<file path="src/rtl/core_ctrl_pkg.sv">
// Shared definitions for the core_ctrl tile sequencer: FSM states and the
// bit layout of the 17-bit core instruction bus.
package core_ctrl_pkg;

    typedef enum logic [2:0] {
        ST_IDLE   = 3'd0,
        ST_LOAD_Q = 3'd1,
        ST_LOAD_K = 3'd2,
        ST_KLOAD  = 3'd3,
        ST_EXEC   = 3'd4,
        ST_DRAIN  = 3'd5,
        ST_DONE   = 3'd6
    } state_t;

    localparam int INST_W        = 17;
    localparam int ADDR_W        = 4;

    localparam int INST_OFIFO_RD = 16;
    localparam int INST_EXEC     = 7;
    localparam int INST_KLOAD    = 6;
    localparam int INST_QMEM_RD  = 5;
    localparam int INST_QMEM_WR  = 4;
    localparam int INST_KMEM_RD  = 3;
    localparam int INST_KMEM_WR  = 2;
    localparam int INST_PMEM_RD  = 1;
    localparam int INST_PMEM_WR  = 0;

    localparam int QK_ADDR_LSB   = 12;
    localparam int QK_ADDR_MSB   = QK_ADDR_LSB + ADDR_W - 1;
    localparam int P_ADDR_LSB    = 8;
    localparam int P_ADDR_MSB    = P_ADDR_LSB + ADDR_W - 1;

endpackage

</file>
<file path="src/rtl/delay_pipe.sv">
// Fixed-latency shift register of D stages, W bits wide; D=0 is a plain wire.
// Used to align strobes with SRAM read latency and SFU latency.
module delay_pipe #(
    parameter int D = 1,
    parameter int W = 1
) (
    input  logic         clk,
    input  logic         rst_n,
    input  logic [W-1:0] din,
    output logic [W-1:0] dout
);

    if (D == 0) begin : g_wire
        assign dout = din;
    end else begin : g_reg
        logic [D-1:0][W-1:0] stage_q;
        logic [D-1:0][W-1:0] stage_d;

        always_comb begin
            stage_d    = stage_q;
            stage_d[0] = din;
            for (int i = 1; i < D; i++) begin
                stage_d[i] = stage_q[i-1];
            end
        end

        always_ff @(posedge clk or negedge rst_n) begin
            if (!rst_n) begin
                stage_q <= '0;
            end else begin
                stage_q <= stage_d;
            end
        end

        assign dout = stage_q[D-1];
    end

endmodule

</file>
<file path="src/rtl/core_ctrl.sv">
// Tile sequencer feeding core: loads q/k memories, preloads weights, executes
// activation rows and drains results through the SFU into psum memory.
//
// state   | meaning
// IDLE    | waiting for start
// LOAD_Q  | accepting NQ activation beats into qmem
// LOAD_K  | accepting col weight beats into kmem
// KLOAD   | col kmem reads, last kernel-load strobe, one bubble
// EXEC    | NQ qmem reads, then last execute strobe
// DRAIN   | ofifo reads gated by fifo_valid; pmem writes after SFU_LAT
// DONE    | one-cycle done pulse
module core_ctrl
    import core_ctrl_pkg::*;
#(
    parameter int pr      = 8,
    parameter int bw      = 4,
    parameter int col     = 8,
    parameter int NQ      = 8,
    parameter int SFU_LAT = 1
) (
    input  logic               clk,
    input  logic               reset,
    input  logic               start,
    input  logic [pr*bw-1:0]   in_data,
    input  logic               in_valid,
    output logic               in_ready,
    input  logic               fifo_valid,
    output logic [INST_W-1:0]  inst,
    output logic [pr*bw-1:0]   mem_in,
    output logic               busy,
    output logic               done
);

    localparam logic [ADDR_W-1:0] NQ_LAST  = ADDR_W'(NQ - 1);
    localparam logic [ADDR_W-1:0] COL_LAST = ADDR_W'(col - 1);

    state_t              state_q, state_d;
    logic [ADDR_W-1:0]   cnt_q, cnt_d;
    logic [1:0]          tail_q, tail_d;
    logic                rd_all_q, rd_all_d;

    logic q_wr, k_wr, k_rd, q_rd, f_rd;

    logic [1:0]          align_out;
    logic [ADDR_W:0]     pw_out;
    logic                pw_valid;
    logic [ADDR_W-1:0]   pw_addr;

    logic [INST_W-1:0]   inst_q, inst_d;
    logic [pr*bw-1:0]    mem_in_q, mem_in_d;
    logic                busy_q, busy_d;
    logic                done_q, done_d;

    // Read strobes delayed one cycle to line up with SRAM output data.
    delay_pipe #(.D(1), .W(2)) u_align (
        .clk   (clk),
        .rst_n (reset),
        .din   ({q_rd, k_rd}),
        .dout  (align_out)
    );

    delay_pipe #(.D(SFU_LAT), .W(ADDR_W + 1)) u_pmem_dly (
        .clk   (clk),
        .rst_n (reset),
        .din   ({f_rd, cnt_q}),
        .dout  (pw_out)
    );

    assign pw_valid = pw_out[ADDR_W];
    assign pw_addr  = pw_out[ADDR_W-1:0];

    always_ff @(posedge clk or negedge reset) begin
        if (!reset) begin
            state_q  <= ST_IDLE;
            cnt_q    <= '0;
            tail_q   <= '0;
            rd_all_q <= 1'b0;
            inst_q   <= '0;
            mem_in_q <= '0;
            busy_q   <= 1'b0;
            done_q   <= 1'b0;
        end else begin
            state_q  <= state_d;
            cnt_q    <= cnt_d;
            tail_q   <= tail_d;
            rd_all_q <= rd_all_d;
            inst_q   <= inst_d;
            mem_in_q <= mem_in_d;
            busy_q   <= busy_d;
            done_q   <= done_d;
        end
    end

    always_comb begin
        state_d  = state_q;
        cnt_d    = cnt_q;
        tail_d   = tail_q;
        rd_all_d = rd_all_q;
        case (state_q)
            ST_IDLE: begin
                cnt_d    = '0;
                tail_d   = '0;
                rd_all_d = 1'b0;
                if (start) state_d = ST_LOAD_Q;
            end
            ST_LOAD_Q: begin
                if (q_wr) begin
                    if (cnt_q == NQ_LAST) begin
                        cnt_d   = '0;
                        state_d = ST_LOAD_K;
                    end else begin
                        cnt_d = cnt_q + 4'd1;
                    end
                end
            end
            ST_LOAD_K: begin
                if (k_wr) begin
                    if (cnt_q == COL_LAST) begin
                        cnt_d   = '0;
                        tail_d  = '0;
                        state_d = ST_KLOAD;
                    end else begin
                        cnt_d = cnt_q + 4'd1;
                    end
                end
            end
            ST_KLOAD: begin
                if (k_rd) begin
                    if (cnt_q == COL_LAST) begin
                        cnt_d  = '0;
                        tail_d = 2'd1;
                    end else begin
                        cnt_d = cnt_q + 4'd1;
                    end
                end else if (tail_q == 2'd1) begin
                    tail_d = 2'd2;
                end else begin
                    tail_d  = '0;
                    state_d = ST_EXEC;
                end
            end
            ST_EXEC: begin
                if (q_rd) begin
                    if (cnt_q == NQ_LAST) begin
                        cnt_d  = '0;
                        tail_d = 2'd1;
                    end else begin
                        cnt_d = cnt_q + 4'd1;
                    end
                end else begin
                    tail_d   = '0;
                    rd_all_d = 1'b0;
                    state_d  = ST_DRAIN;
                end
            end
            ST_DRAIN: begin
                if (f_rd) begin
                    if (cnt_q == NQ_LAST) rd_all_d = 1'b1;
                    else                  cnt_d    = cnt_q + 4'd1;
                end
                if (pw_valid && (pw_addr == NQ_LAST)) state_d = ST_DONE;
            end
            ST_DONE: begin
                cnt_d    = '0;
                rd_all_d = 1'b0;
                state_d  = ST_IDLE;
            end
            default: state_d = ST_IDLE;
        endcase
    end

    always_comb begin
        q_wr = 1'b0;
        k_wr = 1'b0;
        k_rd = 1'b0;
        q_rd = 1'b0;
        f_rd = 1'b0;
        case (state_q)
            ST_LOAD_Q: q_wr = in_valid;
            ST_LOAD_K: k_wr = in_valid;
            ST_KLOAD:  k_rd = (tail_q == 2'd0);
            ST_EXEC:   q_rd = (tail_q == 2'd0);
            ST_DRAIN:  f_rd = fifo_valid && !rd_all_q;
            default: ;
        endcase
    end

    assign in_ready = (state_q == ST_LOAD_Q) || (state_q == ST_LOAD_K);
    assign busy_d   = (state_d != ST_IDLE);
    assign done_d   = (state_d == ST_DONE);

    always_comb begin
        inst_d                = '0;
        inst_d[INST_QMEM_WR]  = q_wr;
        inst_d[INST_KMEM_WR]  = k_wr;
        inst_d[INST_KMEM_RD]  = k_rd;
        inst_d[INST_QMEM_RD]  = q_rd;
        inst_d[INST_KLOAD]    = align_out[0];
        inst_d[INST_EXEC]     = align_out[1];
        inst_d[INST_OFIFO_RD] = f_rd;
        inst_d[INST_PMEM_RD]  = 1'b0;
        inst_d[INST_PMEM_WR]  = pw_valid;
        if (q_wr || k_wr || k_rd || q_rd) inst_d[QK_ADDR_MSB:QK_ADDR_LSB] = cnt_q;
        if (pw_valid)                     inst_d[P_ADDR_MSB:P_ADDR_LSB]   = pw_addr;
        mem_in_d = (q_wr || k_wr) ? in_data : '0;
    end

    assign inst   = inst_q;
    assign mem_in = mem_in_q;
    assign busy   = busy_q;
    assign done   = done_q;

endmodule

</file>
<file path="config.mk">
export PLATFORM = ihp-sg13g2
export DESIGN_NAME = core_ctrl
export DESIGN_NICKNAME = d
export VERILOG_FILES = /design/src/rtl/core_ctrl_pkg.sv /design/src/rtl/delay_pipe.sv /design/src/rtl/core_ctrl.sv
export SDC_FILE = /design/constraint.sdc
export NUM_CORES = 1
export LEC_CHECK = 0
export BUFFER_PORTS_ARGS = -buffer_cell sg13g2_buf_1
export CAP_MARGIN = 20
export CORE_ASPECT_RATIO = 1.75
export CORE_UTILIZATION = 30
export CTS_BUF_LIST = sg13g2_buf_16
export DETAILED_ROUTE_END_ITERATION = 16
export GPL_ROUTABILITY_DRIVEN = 0
export SYNTH_ARGS = -nofsm -noshare
export SYNTH_HDL_FRONTEND = slang
export SYNTH_SLANG_ARGS = --single-unit
</file>
<file path="constraint.sdc">
create_clock -name clk -period 1.1 [get_ports clk]
set_clock_uncertainty 0.05 [all_clocks]
set_input_delay 0.165 -clock clk [delete_from_list [all_inputs] [get_ports clk]]
set_output_delay 0.165 -clock clk [all_outputs]
set_load 0.1 [all_outputs]
</file>
### After elaboration in Yosys (flattened, before gate mapping)

Cells that the tools add are included.

* register bits after elaboration: 67

* multiplexer cells: 37
* equality and inequality tests: 19
* reduce and logical (&&, ||, !) cells: 17
* add/subtract/negate cells: 1

Operators by type and width (count)
* $mux W4: 9
* $mux W32: 1
* $mux W3: 9
* $pmux W4 S6: 1
* $ne A2 B2 Y1 const B: 9
* $pmux W3 S6: 1
* $eq A3 B3 Y1 const B: 4
* $mux W2: 6
* $eq A4 B3 Y1 const B: 2
* $mux W1: 8
* $pmux W2 S4: 1
* $reduce_and A7 Y1: 1
* $eq A3 B2 Y1 const B: 2
* $reduce_bool A3 Y1: 2
* $reduce_bool A6 Y1: 1
* $add A4 B1 Y4 const B: 1
* $logic_or A1 B1 Y1: 4
* $reduce_and A4 Y1: 1
* $reduce_bool A4 Y1: 1
* $eq A3 B1 Y1 const B: 1
* $logic_not A3 Y1: 1
* $pmux W1 S3: 1
* $reduce_and A3 Y1: 1
* $eq A2 B1 Y1 const B: 1
* 4 further kinds: 5

### Longest topological paths before layout

Gate-level depths: netlist (run 1).

* word-level depth: 6
* depth in mapped cells: 6
* gate-level depth less buffers: 5

### Hierarchy

From an unflattened synthesis (run 1), not the netlist that was laid out.

* cell total of the unflattened synthesis: 209
* area, all modules: 4584.9 um2

By module, submodules not included
* core_ctrl: cells an instance 202, instances 1, area each 4242.0 um2
* delay_pipe (u_pmem_dly): cells an instance 5, instances 1, area each 244.9 um2
* delay_pipe (u_align): cells an instance 2, instances 1, area each 98.0 um2

### Least setup slack after synthesis (run 1)

Ideal clock, no wire load.

* path kind: reg-to-output
* start: reg state_q[1]
* end: out in_ready
* required time: 0.885 ns
* stages on the path, launching flop included: 3
* setup slack: -0.071 ns
* data arrival time: 0.956 ns
* buffers on the path: 0
* cells stage by stage: dfrbpq_1 -> xnor2_1 -> nor2_1

* longest elaborated chain between the ends: 2
* elaborated cells between the ends (all ways): 3
* those cells by class: 2 x eq/ne; 1 x reduce/logical

Ends and longest elaborated chain
* start: declaration: line core_ctrl.sv:37 `state_t state_q, state_d;`
* start signal: assignment: line core_ctrl.sv:83 `state_q <= state_d;`
* $eq A3 B1 Y1 or $eq A3 B2 Y1 (tied branches): line core_ctrl.sv:188 `assign in_ready = (state_q == ST_LOAD_Q) || (state_q == ST_LOAD_K);`
* $logic_or A1 B1 Y1 (*): line core_ctrl.sv:188
* end: declaration: line core_ctrl.sv:26 `output logic in_ready,`

Mark *: on every way between the ends. The rest lies on a longest branch, timed or not.

### Final worst setup path (run 1)

* start: reg state_q[2]
* end: reg cnt_q[1]

* longest elaborated chain between the ends: 4
* elaborated cells between the ends (all ways): 22
* those cells by class: 12 x eq/ne; 6 x mux; 4 x reduce/logical

Ends and longest elaborated chain
* $eq A3 B3 Y1 (tied with other cells): line core_ctrl.sv:99 `case (state_q)`
* $reduce_or A2 Y1 (no line) or $mux W1 (tied branches)
* $reduce_bool A6 Y1 (no line) or $ne A2 B2 Y1 (tied branches)
* $reduce_and A7 Y1 (no line)
* end signal: assignment: line core_ctrl.sv:84 `cnt_q <= cnt_d;`
* end: declaration: line core_ctrl.sv:38 `logic [ADDR_W-1:0] cnt_q, cnt_d;`

Parallel ways exist; a longest one is shown, timed or not.
A chain may end at the register's enable or synchronous reset.

==> metrics.md, run 1 <==
| Metric | Value |
|---|---|
| Status | finished, violations left |
| Failing checks | fanout limit |
| Die area | roughly 26000 sq um |
| H-Tree Depth | 4 |
| Hold Path Class | input pin to flip-flop |
| Worst skew pair latency | between 0.2 and 0.25 ns |
| Vias in the first global route | approximately 1.9k |
| Most common cell after layout, fill and taps aside | buf_1 |
| Dpl cells | between 300 and 400 |
| Final Hold Viols | 0 |
| Core Rows | between 40 and 50 |
| Type of origin of the critical path | flip-flop |
| Mapped Cells | approximately 220 |
| Synth cell types | 29 |
| Post-DP HPWL | around 7.6 mm |
| CTS tree | built |
| Chip width | roughly 130 um |
| Most frequent cells in the layout | buf_1, dfrbpq_1, buf_2 |
| RSZ-0062 raised after global routing | yes |
| Arrival time at the worst endpoint | about 1.1 ns |
| Number of buffers added on ports | between 80 and 90 |
| Pwr/cell area | 1560 nW/um^2 |
| FF-to-FF path depth | 6 |
| Crit Path Max Fanout | 8 |
| Fraction of layout cells with a size suffix above 1 | a little over a quarter |
| Largest net degree at the start of global routing | 17 |
| Mapped cell area | ~4600 sq um |
| Routed wl Metal4 | 338 um |
| Ports | a little under 90 |
| Grt Metal3 use | a little over 6% |
| Req. time, crit path | between 1 and 1.5 ns |
| Synthesized area per cell | between 20 and 25 sq um |
| Max-fanout violation count | 1 |
| Max Cap Violations | 0 |
| Metal2 WL | around 5.6 mm |
| Synth warn | 1 |
| Tmin final | approximately 1.1 ns |
| Clock-pin slew on the worst setup and hold paths | around 0.020 ns |
| Fmax | 928 MHz |
| Final period util | 98.0% |
| Nets | ~390 |
| Die Y | approximately 200 um |
| DRC | 0 |
| DR iter-0 viols | approximately 130 |
| Diode count | 0 |
| Maximum clock path buffer count | 2 |
| Grt total ovfl | 0 |
| Vias per Instance | approximately 5.4 |
| Leakage | between 600 and 700 nW |
| CTS Buf Count | 17 |
| Yosys reg bits | 64 |
| Setup Viol. Count Final | 0 |
| Tightest Pin Transition | around 0.24 ns |
| Syn_nets | roughly 250 |
| CTS sink count | 64 |
| Hold Path Depth | 2 |
| Type of element capturing the critical path | flip-flop |
| Antenna-violating nets left | 0 |
| Layout filler cell count | just over 900 |
| Area Growth Syn to Fin | 36.7% |
| GRT Util Overall | under 10% |
| Initial Utilization | between 30% and 40% |
| CP Class | flip-flop to flip-flop |
| DR WL Metal3 | 3.28 mm |
| Non-filler cells in the finished layout | 347 |
| Final Util | between 40% and 50% |
| Initial antenna violation count | 0 |
| Grt Metal2 use | between 15 and 20% |
| Pins over their slew limit | 0 |
| Metal4 usage | less than 1% |
| First-pass GRT wire length | 13.5 mm |
| Total number of vias | approximately 1.9k |
| Final wirelength | 9.22 mm |
| Most Used Layer, Global Route | Metal2 |
| CTS root buffer | buf_16 |
| Worst VDD drop | 8.04 mV |
| Core Region | 15200 sq um |
| Wire length per cell after detailed routing | around 27 um |
| Seq/Total Area, Yosys | around two thirds |
| # Taps | 0 |
| Slew HR | 90.6% |
| Router iterations before antenna repair | 4 |
critical path: stages, from the launching register on:
cell	delay (ns)
dfrbpq_1	0.20
buf_1	0.18
inv_1	0.13
a21oi_1	0.12
o21ai_1	0.11
a21oi_1	0.09
a21o_1	0.08
state kept, by name, indices dropped and copies added (netlist names):
register         cells
inst                15
mem_in              32
busy                 1
u_pmem_dly.dout      4
tail_q               2
u_align.dout         1
done                 1
cnt_q                4
state_q              3
rd_all_q             1
metrics by stage:
step | cell area (sq um) | hold WS, ns | total power, mW | setup slack [ns] | setup TNS (ns)
after floorplan | 4630 | 0.141 | 6.24 | 0.177 | 0
after global placement | 5500 | 0.147 | 6.85 | 0.0514 | 0
after detailed placement | 5510 | 0.152 | 6.87 | -0.000717 | -0.00116
after CTS | 6290 | 0.0180 | 9.91 | 0.0113 | 0
after global routing | 6330 | 0.00349 | 10.2 | -0.0207 | -0.0323
final | 6330 | 0.0472 | 9.88 | 0.0222 | 0
final cells by class:
type | count | area, sq um | area share (%)
Inverter | 8 | 43.5 | 0.688
Timing Repair Buffer | 127 | 1120 | 17.8
Tie cell | 1 | 7.26 | 0.115
Multi-Input combinational cell | 130 | 1240 | 19.6
Sequential cell | 64 | 3140 | 49.6
Clock buffer | 17 | 771 | 12.2
timing repair:
item                                    in CTS  in global routing
resized for setup                            2                  2
endpoints found under the setup margin       5                  7
pin swaps                                    1                  2
hold buffers                                 0                  0
setup buffers                                1                  4
path summary, 6_finish.rpt:
check | startpoint | slack (ns) | end
max | state_q[2] | 0.02 | cnt_q[1]
min | in_data[10] | 0.05 | mem_in[10]
max reg2reg | state_q[2] | 0.02 | cnt_q[1]
min reg2reg | u_align.dout[0] | 0.15 | inst[6]
max in group asynchronous | reset | 0.32 | inst[0]
min in group asynchronous | reset | 0.20 | u_pmem_dly.dout[3]
routing by layer:
metal,up-vias,part of all wire (%)
Metal1,1022,-
Metal2,802,61
Metal4,0,3.7
Metal5,-,0
Metal3,54,36
logic make-up after synthesis:
logic type / Yosys count / share of synthesized area (%)
AOI/OAI and AO/OA: 29 / 6.35
xor gates and xnor gates: 1 / 0.314
buffers and inverters: 21 / 5.45
muxes: 3 / 1.18
and+or+nand+nor: 97 / 18.8
other: 1 / 0.157
DFF: 64 / 67.8
Yosys cell counts (all sizes together):
cell type	instances	area share, %
dfrbpq	64	68
buf	13	4.5
nor4	1	0.47
nand2b	8	1.8
tielo	1	0.16
a21oi	11	2.2
a22oi	2	0.47
and2	38	7.5
nand2	14	2.3
nor3	5	0.98
a21o	3	0.82
nand4	3	0.71
o21ai	10	2.0
and3	1	0.27
nand3	4	0.78
a221oi	3	0.94
inv	8	0.94
xnor2	1	0.31
nor2b	3	0.67
nor2	18	3.0
mux2	3	1.2
or2	2	0.39
power by group:
| part | internal, mW | switching [mW] | total (mW) |
|---|---|---|---|
| Clock | 2.22 | 0.776 | 3.00 |
| Sequential | 3.87 | 0.124 | 3.99 |
| Combinational | 0.767 | 2.12 | 2.89 |
Power figures use the tool's default switching activity.
==> inputs of run 2 (changes only) <==
- CORE_UTILIZATION: 30 -> 45
- CTS_CLUSTER_SIZE: default -> 4
- PLACE_DENSITY: default -> 0.73
==> run 2 against run 1 <==
Net effect:
- the flow still finishes with violations (fanout limit)
- sequential share of layout area is 0.55 points lower
- sequential power hardly changed
- utilization rose by 22 points
- non-clock buffer count is 7 higher
- via count increased by 6.8%
- flip-flop and latch count unchanged
- die area is 26% lower
- setup slack improved by 0.0092 ns
- highest routed layer unchanged
- critical endpoint is now state_q[0]
- global-route usage up 2.5 points
==> metrics.md, run 2 (synthesized netlist as in run 1, its figures left out) <==
| Metric | Value |
|---|---|
| Max-fanout violation count | 1 |
| Wire length per cell after detailed routing | ~29 um |
| CTS root buffer | buf_16 |
| Metal2 WL | between 5 and 6 mm |
| Antenna-violating nets left | 0 |
| Arrival time at the worst endpoint | ~1.1 ns |
| Crit Path Max Fanout | 7 |
| Most common cell after layout, fill and taps aside | buf_1 |
| Diode count | 0 |
| Core Rows | 35 |
| First-pass GRT wire length | between 15 and 20 mm |
| Die Y | around 170 um |
| Setup Viol. Count Final | 0 |
| DRC | 0 |
| Fmax | ~940 MHz |
| Number of buffers added on ports | just under 90 |
| Final Hold Viols | 0 |
| Tightest Pin Transition | roughly 0.25 ns |
| Worst skew pair latency | 0.21 ns |
| RSZ-0062 raised after global routing | yes |
| Pins over their slew limit | 0 |
| Type of origin of the critical path | flip-flop |
| Core Region | between 10000 and 15000 sq um |
| Final period util | 97.1% |
| Hold Path Class | input pin to flip-flop |
| Router iterations before antenna repair | 4 |
| Grt total ovfl | 0 |
| Fin area | 6400 sq um |
| Worst path cell trace | nand2b_2 -> nor4_2 -> a21oi_1 -> nand2b_1 -> nand3_1 |
| Routed wl Metal4 | about 570 um |
| Fraction of layout cells with a size suffix above 1 | roughly a quarter |
| Area post-placement | 5530 sq um |
| GRT Util Overall | under 10% |
| Slew HR | 90.0% |
| Largest net degree at the start of global routing | 17 |
| Worst path max stage delay | ~0.23 ns |
| Vias per Instance | 5.66 |
| Nets | ~390 |
| Leakage | roughly 300 nW |
| Die area | 18900 sq um |
| Most frequent cells in the layout | buf_1, dfrbpq_1, buf_2 |
| Power Total | about 10 mW |
| Total number of vias | roughly 2k |
| Pwr/cell area | between 1500 and 2000 nW/um^2 |
| DR iter-0 viols | between 150 and 200 |
| Failing checks | fanout limit |
| Final wirelength | between 10 and 15 mm |
| Req. time, crit path | roughly 1.1 ns |
| Clock-pin slew on the worst setup and hold paths | around 0.020 ns |
| Dpl cells | 330 |
| Highest Signal Layer | Metal4 |
| CTS tree | built |
| Type of element capturing the critical path | flip-flop |
| CP Class | flip-flop to flip-flop |
| Tmin final | 1.07 ns |
| Status | finished, violations left |
| Post-route setup TNS | 0 ns |
| Hold slack | approximately 0.050 ns |
| Post-DP HPWL | a little over 7 mm |
| Max Cap Violations | 0 |
| DR WL Metal3 | 3.76 mm |
| # Taps | 0 |
| Initial antenna violation count | 0 |
| Max reg flops | 32 |
| Non-filler cells in the finished layout | about 350 |
| Ports | 89 |
| CTS Buf Count | 17 |
| Chip width | between 100 and 150 um |
| Worst VDD drop | a little under 9 mV |
| WP buf/inv | 0 |
| Initial Utilization | between 40% and 50% |
| H-Tree Depth | 4 |
| Delay-heaviest family, CP | simple AND/OR/NAND/NOR gates |
| Maximum clock path buffer count | 2 |
| Vias in the first global route | between 1.5k and 2k |
| Area Growth Syn to Fin | 38.2% |
| CP max-delay cell | dfrbpq_1 |
| CTS sink count | between 60 and 70 |
-- run 2: final timing paths --
kind	slack, ns	cells past startpoint	to	from
max	0.03	5	state_q[0]	state_q[2]
min	0.05	2	mem_in[29]	in_data[29]
max reg2reg	0.03	5	state_q[0]	state_q[2]
min reg2reg	0.15	0	inst[7]	inst[5]
max in group asynchronous	0.41	3	mem_in[11]	reset
min in group asynchronous	0.30	2	mem_in[25]	reset
-- run 2: stage by stage --
step / setup WS, ns / util, %
6_report: 0.0314 / 63.3
5_1_grt: -0.0324 / 63.3
4_1_cts: 0.0103 / 62.6
3_5_place_dp: 0.0478 / 54.8
3_3_place_gp: -0.00374 / 54.8
2_1_floorplan: 0.177 / -
-- run 2: final cells by class --
| type | instances | area [sq um] |
|---|---|---|
| Tie cell | 1 | 7.26 |
| Clock buffer | 17 | 771 |
| Multi-Input combinational cell | 130 | 1240 |
| Sequential cell | 64 | 3140 |
| Fill cell | 441 | 3700 |
| Inverter | 8 | 43.5 |
| Timing Repair Buffer | 134 | 1200 |
-- run 2: repair_timing --
action | CTS | global route
hold buffers | 0 | 3
gates resized for setup | 0 | 5
endpoints found under the hold margin | 0 | 3
pin swaps | 1 | 7
endpoints found under the setup margin | 1 | 22
setup buffers | 2 | 2
-- run 2: routing by layer --
layer	up-vias	track usage, %
Metal1	1039	-
Metal2	897	22.5
Metal3	69	9.35
Metal4	0	0.427
Metal5	-	0
-- run 2: power breakdown --
| part | total (mW) | switching [mW] | internal, mW |
|---|---|---|---|
| Sequential | 4.00 | 0.135 | 3.87 |
| Combinational | 2.98 | 2.15 | 0.833 |
| Clock | 3.01 | 0.792 | 2.22 |
| Total | 10.0 | 3.07 | 6.92 |
==> inputs of run 3 (changes only) <==
- clock period: 1.1 -> 1 ns (I/O delays scaled with it)
==> run 3 against run 2 <==
Net effect:
- the run ends with fanout limit, setup timing unresolved
- final area increased by 4.5%
- clock power increased by 11%
- non-clock buffer count increased by 17
- utilization increased by 2.9 points
- hold slack got worse by 0.011 ns
- sequential power increased by 10%
- setup slack got worse by 0.062 ns
- count of clock-buffer cells in the layout unchanged
- register-to-register slack got worse by 0.05 ns
- critical endpoint is now in_ready
- largest cell class unchanged
==> metrics.md, run 3 (synthesized netlist as in run 1, its figures left out) <==
| Metric | Value |
|---|---|
| Status | finished, violations left |
| Failing checks | fanout limit, setup timing |
| Dpl cells | 342 |
| Footprint of the multi-input gates | approximately 1300 sq um |
| Tmin final | 1.03 ns |
| Clock-pin slew on the worst setup and hold paths | 0.02 ns |
| Most frequent cells in the layout | buf_1, buf_2, dfrbpq_1 |
| Pins over their slew limit | 0 |
| Final period util | 103% |
| H-Tree Depth | 4 |
| Initial antenna violation count | 0 |
| CP max-delay cell | dfrbpq_2 |
| WP buf/inv | 2 |
| CP Class | flip-flop to output pin |
| CTS tree | built |
| Maximum clock path buffer count | 2 |
| Sequential Area | around 3100 sq um |
| Hold buffer count at cts | 0 |
| Grt total ovfl | 0 |
| Diode count | 0 |
| CTS root buffer | buf_16 |
| Type of element capturing the critical path | output pin |
| Routed wl Metal4 | ~710 um |
| Arrival time at the worst endpoint | roughly 0.83 ns |
| Largest net degree at the start of global routing | 17 |
| Fraction of layout cells with a size suffix above 1 | 31.3% |
| Router iterations before antenna repair | 4 |
| Layout filler cell count | approximately 420 |
| Area Growth Syn to Fin | 44.5% |
| GRT Util Overall | 7.47% |
| Total number of vias | between 2k and 2.5k |
| RSZ-0062 raised after global routing | yes |
| Hold Path Class | input pin to flip-flop |
| Nets | ~400 |
| Power Total | 11.4 mW |
| Vias per Instance | 5.92 |
| Req. time, crit path | approximately 0.80 ns |
| Leakage | 286 nW |
| Worst setup margin | -0.0302 ns |
| Most common cell after layout, fill and taps aside | buf_1 |
| Max Cap Violations | 0 |
| Slew HR | about 91% |
| Delay-heaviest family, CP | buffers and inverters |
| Initial Utilization | a little under half |
| Worst VDD drop | between 10 and 15 mV |
| Worst path max stage delay | about 0.2 ns |
| First-pass GRT wire length | about 15 mm |
| DRC | 0 |
| Ports | just under 90 |
| DR iter-0 viols | around 260 |
| Fmax | 971 MHz |
| Type of origin of the critical path | flip-flop |
| Vias in the first global route | between 1.5k and 2k |
| Max-fanout violation count | 1 |
| CTS sink count | between 60 and 70 |
| Final Hold Viols | 0 |
| Non-filler cells in the finished layout | 371 |
| Metal2 WL | roughly 6.3 mm |
| Die area | 18900 sq um |
| Setup Viol. Count Final | 8 |
| Number of buffers added on ports | between 80 and 90 |
| # Taps | 0 |
| DR WL Metal3 | around 3.9 mm |
| Highest Signal Layer | Metal4 |
| Post-DP HPWL | ~7.5 mm |
| Antenna-violating nets left | 0 |
| Core Rows | 35 |
| Core Region | between 10000 and 15000 sq um |
| CTS Buf Count | 17 |
| Chip width | around 110 um |
| Tightest Pin Transition | between 0.2 and 0.25 ns |
| Max reg flops | 32 |
| Pwr/cell area | approximately 1700 nW/um^2 |
| Worst skew pair latency | 0.21 ns |
| Die Y | about 170 um |
| Worst path cell trace | xnor2_1 -> buf_2 -> nor2_2 -> buf_8 |
| Wire length per cell after detailed routing | about 29 um |
| Crit Path Max Fanout | 4 |
| Final wirelength | ~11 mm |
[run 3: changes by cell type in the layout (fill, tap and decap cells not counted), moves of 3 or more]
cell	before	now
nor2_1	15	12
buf_1	67	75
dlygate4sd3_1	3	0
dfrbpq_1	62	59
dfrbpq_2	2	5
nor2_2	3	6
buf_2	57	62
buf_8	5	11
[run 3: where the power goes]
part / switching (mW) / internal [mW]
sequential: 0.144 / 4.26
clock: 0.891 / 2.45
combinational: 2.51 / 1.14
total: 3.54 / 7.85
[run 3: layout make-up]
cell class | instances | share of cell area [%]
Sequential cell | 64 | 47.0
Clock buffer | 17 | 11.5
Timing Repair Buffer | 151 | 21.5
Inverter | 8 | 0.706
Multi-Input combinational cell | 130 | 19.1
Tie cell | 1 | 0.109
[run 3: worst paths after layout]
check,to,slack (ns),startpoint,cells past startpoint
max reg2reg,mem_in[26],-0.02,state_q[1],6
min,mem_in[0],0.04,in_data[0],2
min in group asynchronous,inst[4],0.25,reset,2
min reg2reg,inst[6],0.15,u_align.dout[0],0
max in group asynchronous,mem_in[9],0.16,reset,4
max,in_ready,-0.03,state_q[1],4
[run 3: layer usage]
metal	vias to the layer above	track usage, %
Metal4	0	0.528
Metal3	113	8.92
Metal2	1009	22.1
Metal1	1073	-
Metal5	-	0
[run 3: per-stage QoR]
step | area, sq um | TNS (ns) | util, % | hold WS (ns) | worst slack, ns
after global routing | 6690 | -1.24 | 66.2 | 0.0240 | -0.0839
after CTS | 6520 | -0.00867 | 64.6 | 0.0179 | -0.00867
final | 6690 | -0.0744 | 66.2 | 0.0385 | -0.0302
after detailed placement | 5660 | -0.431 | 56.1 | 0.145 | -0.0310
after floorplan | 4630 | 0 | - | 0.141 | 0.0770
after global placement | 5650 | -0.00126 | 56.0 | 0.146 | -0.00126
[run 3: worst reg2reg max path, stage delays in order (launching register included)]
cell      delay, ns
dfrbpq_2       0.20
xnor2_1        0.14
buf_2          0.11
nor2_2         0.11
buf_2          0.12
buf_8          0.08
and2_1         0.10
[run 3: timing repair]
action / 4_1_cts / 5_1_grt
endpoints found under the hold margin: 0 / 0
gates resized for setup: 8 / 26
setup endpoints to repair: 21 / 41
pin swaps: 3 / 31
setup buffers: 7 / 7
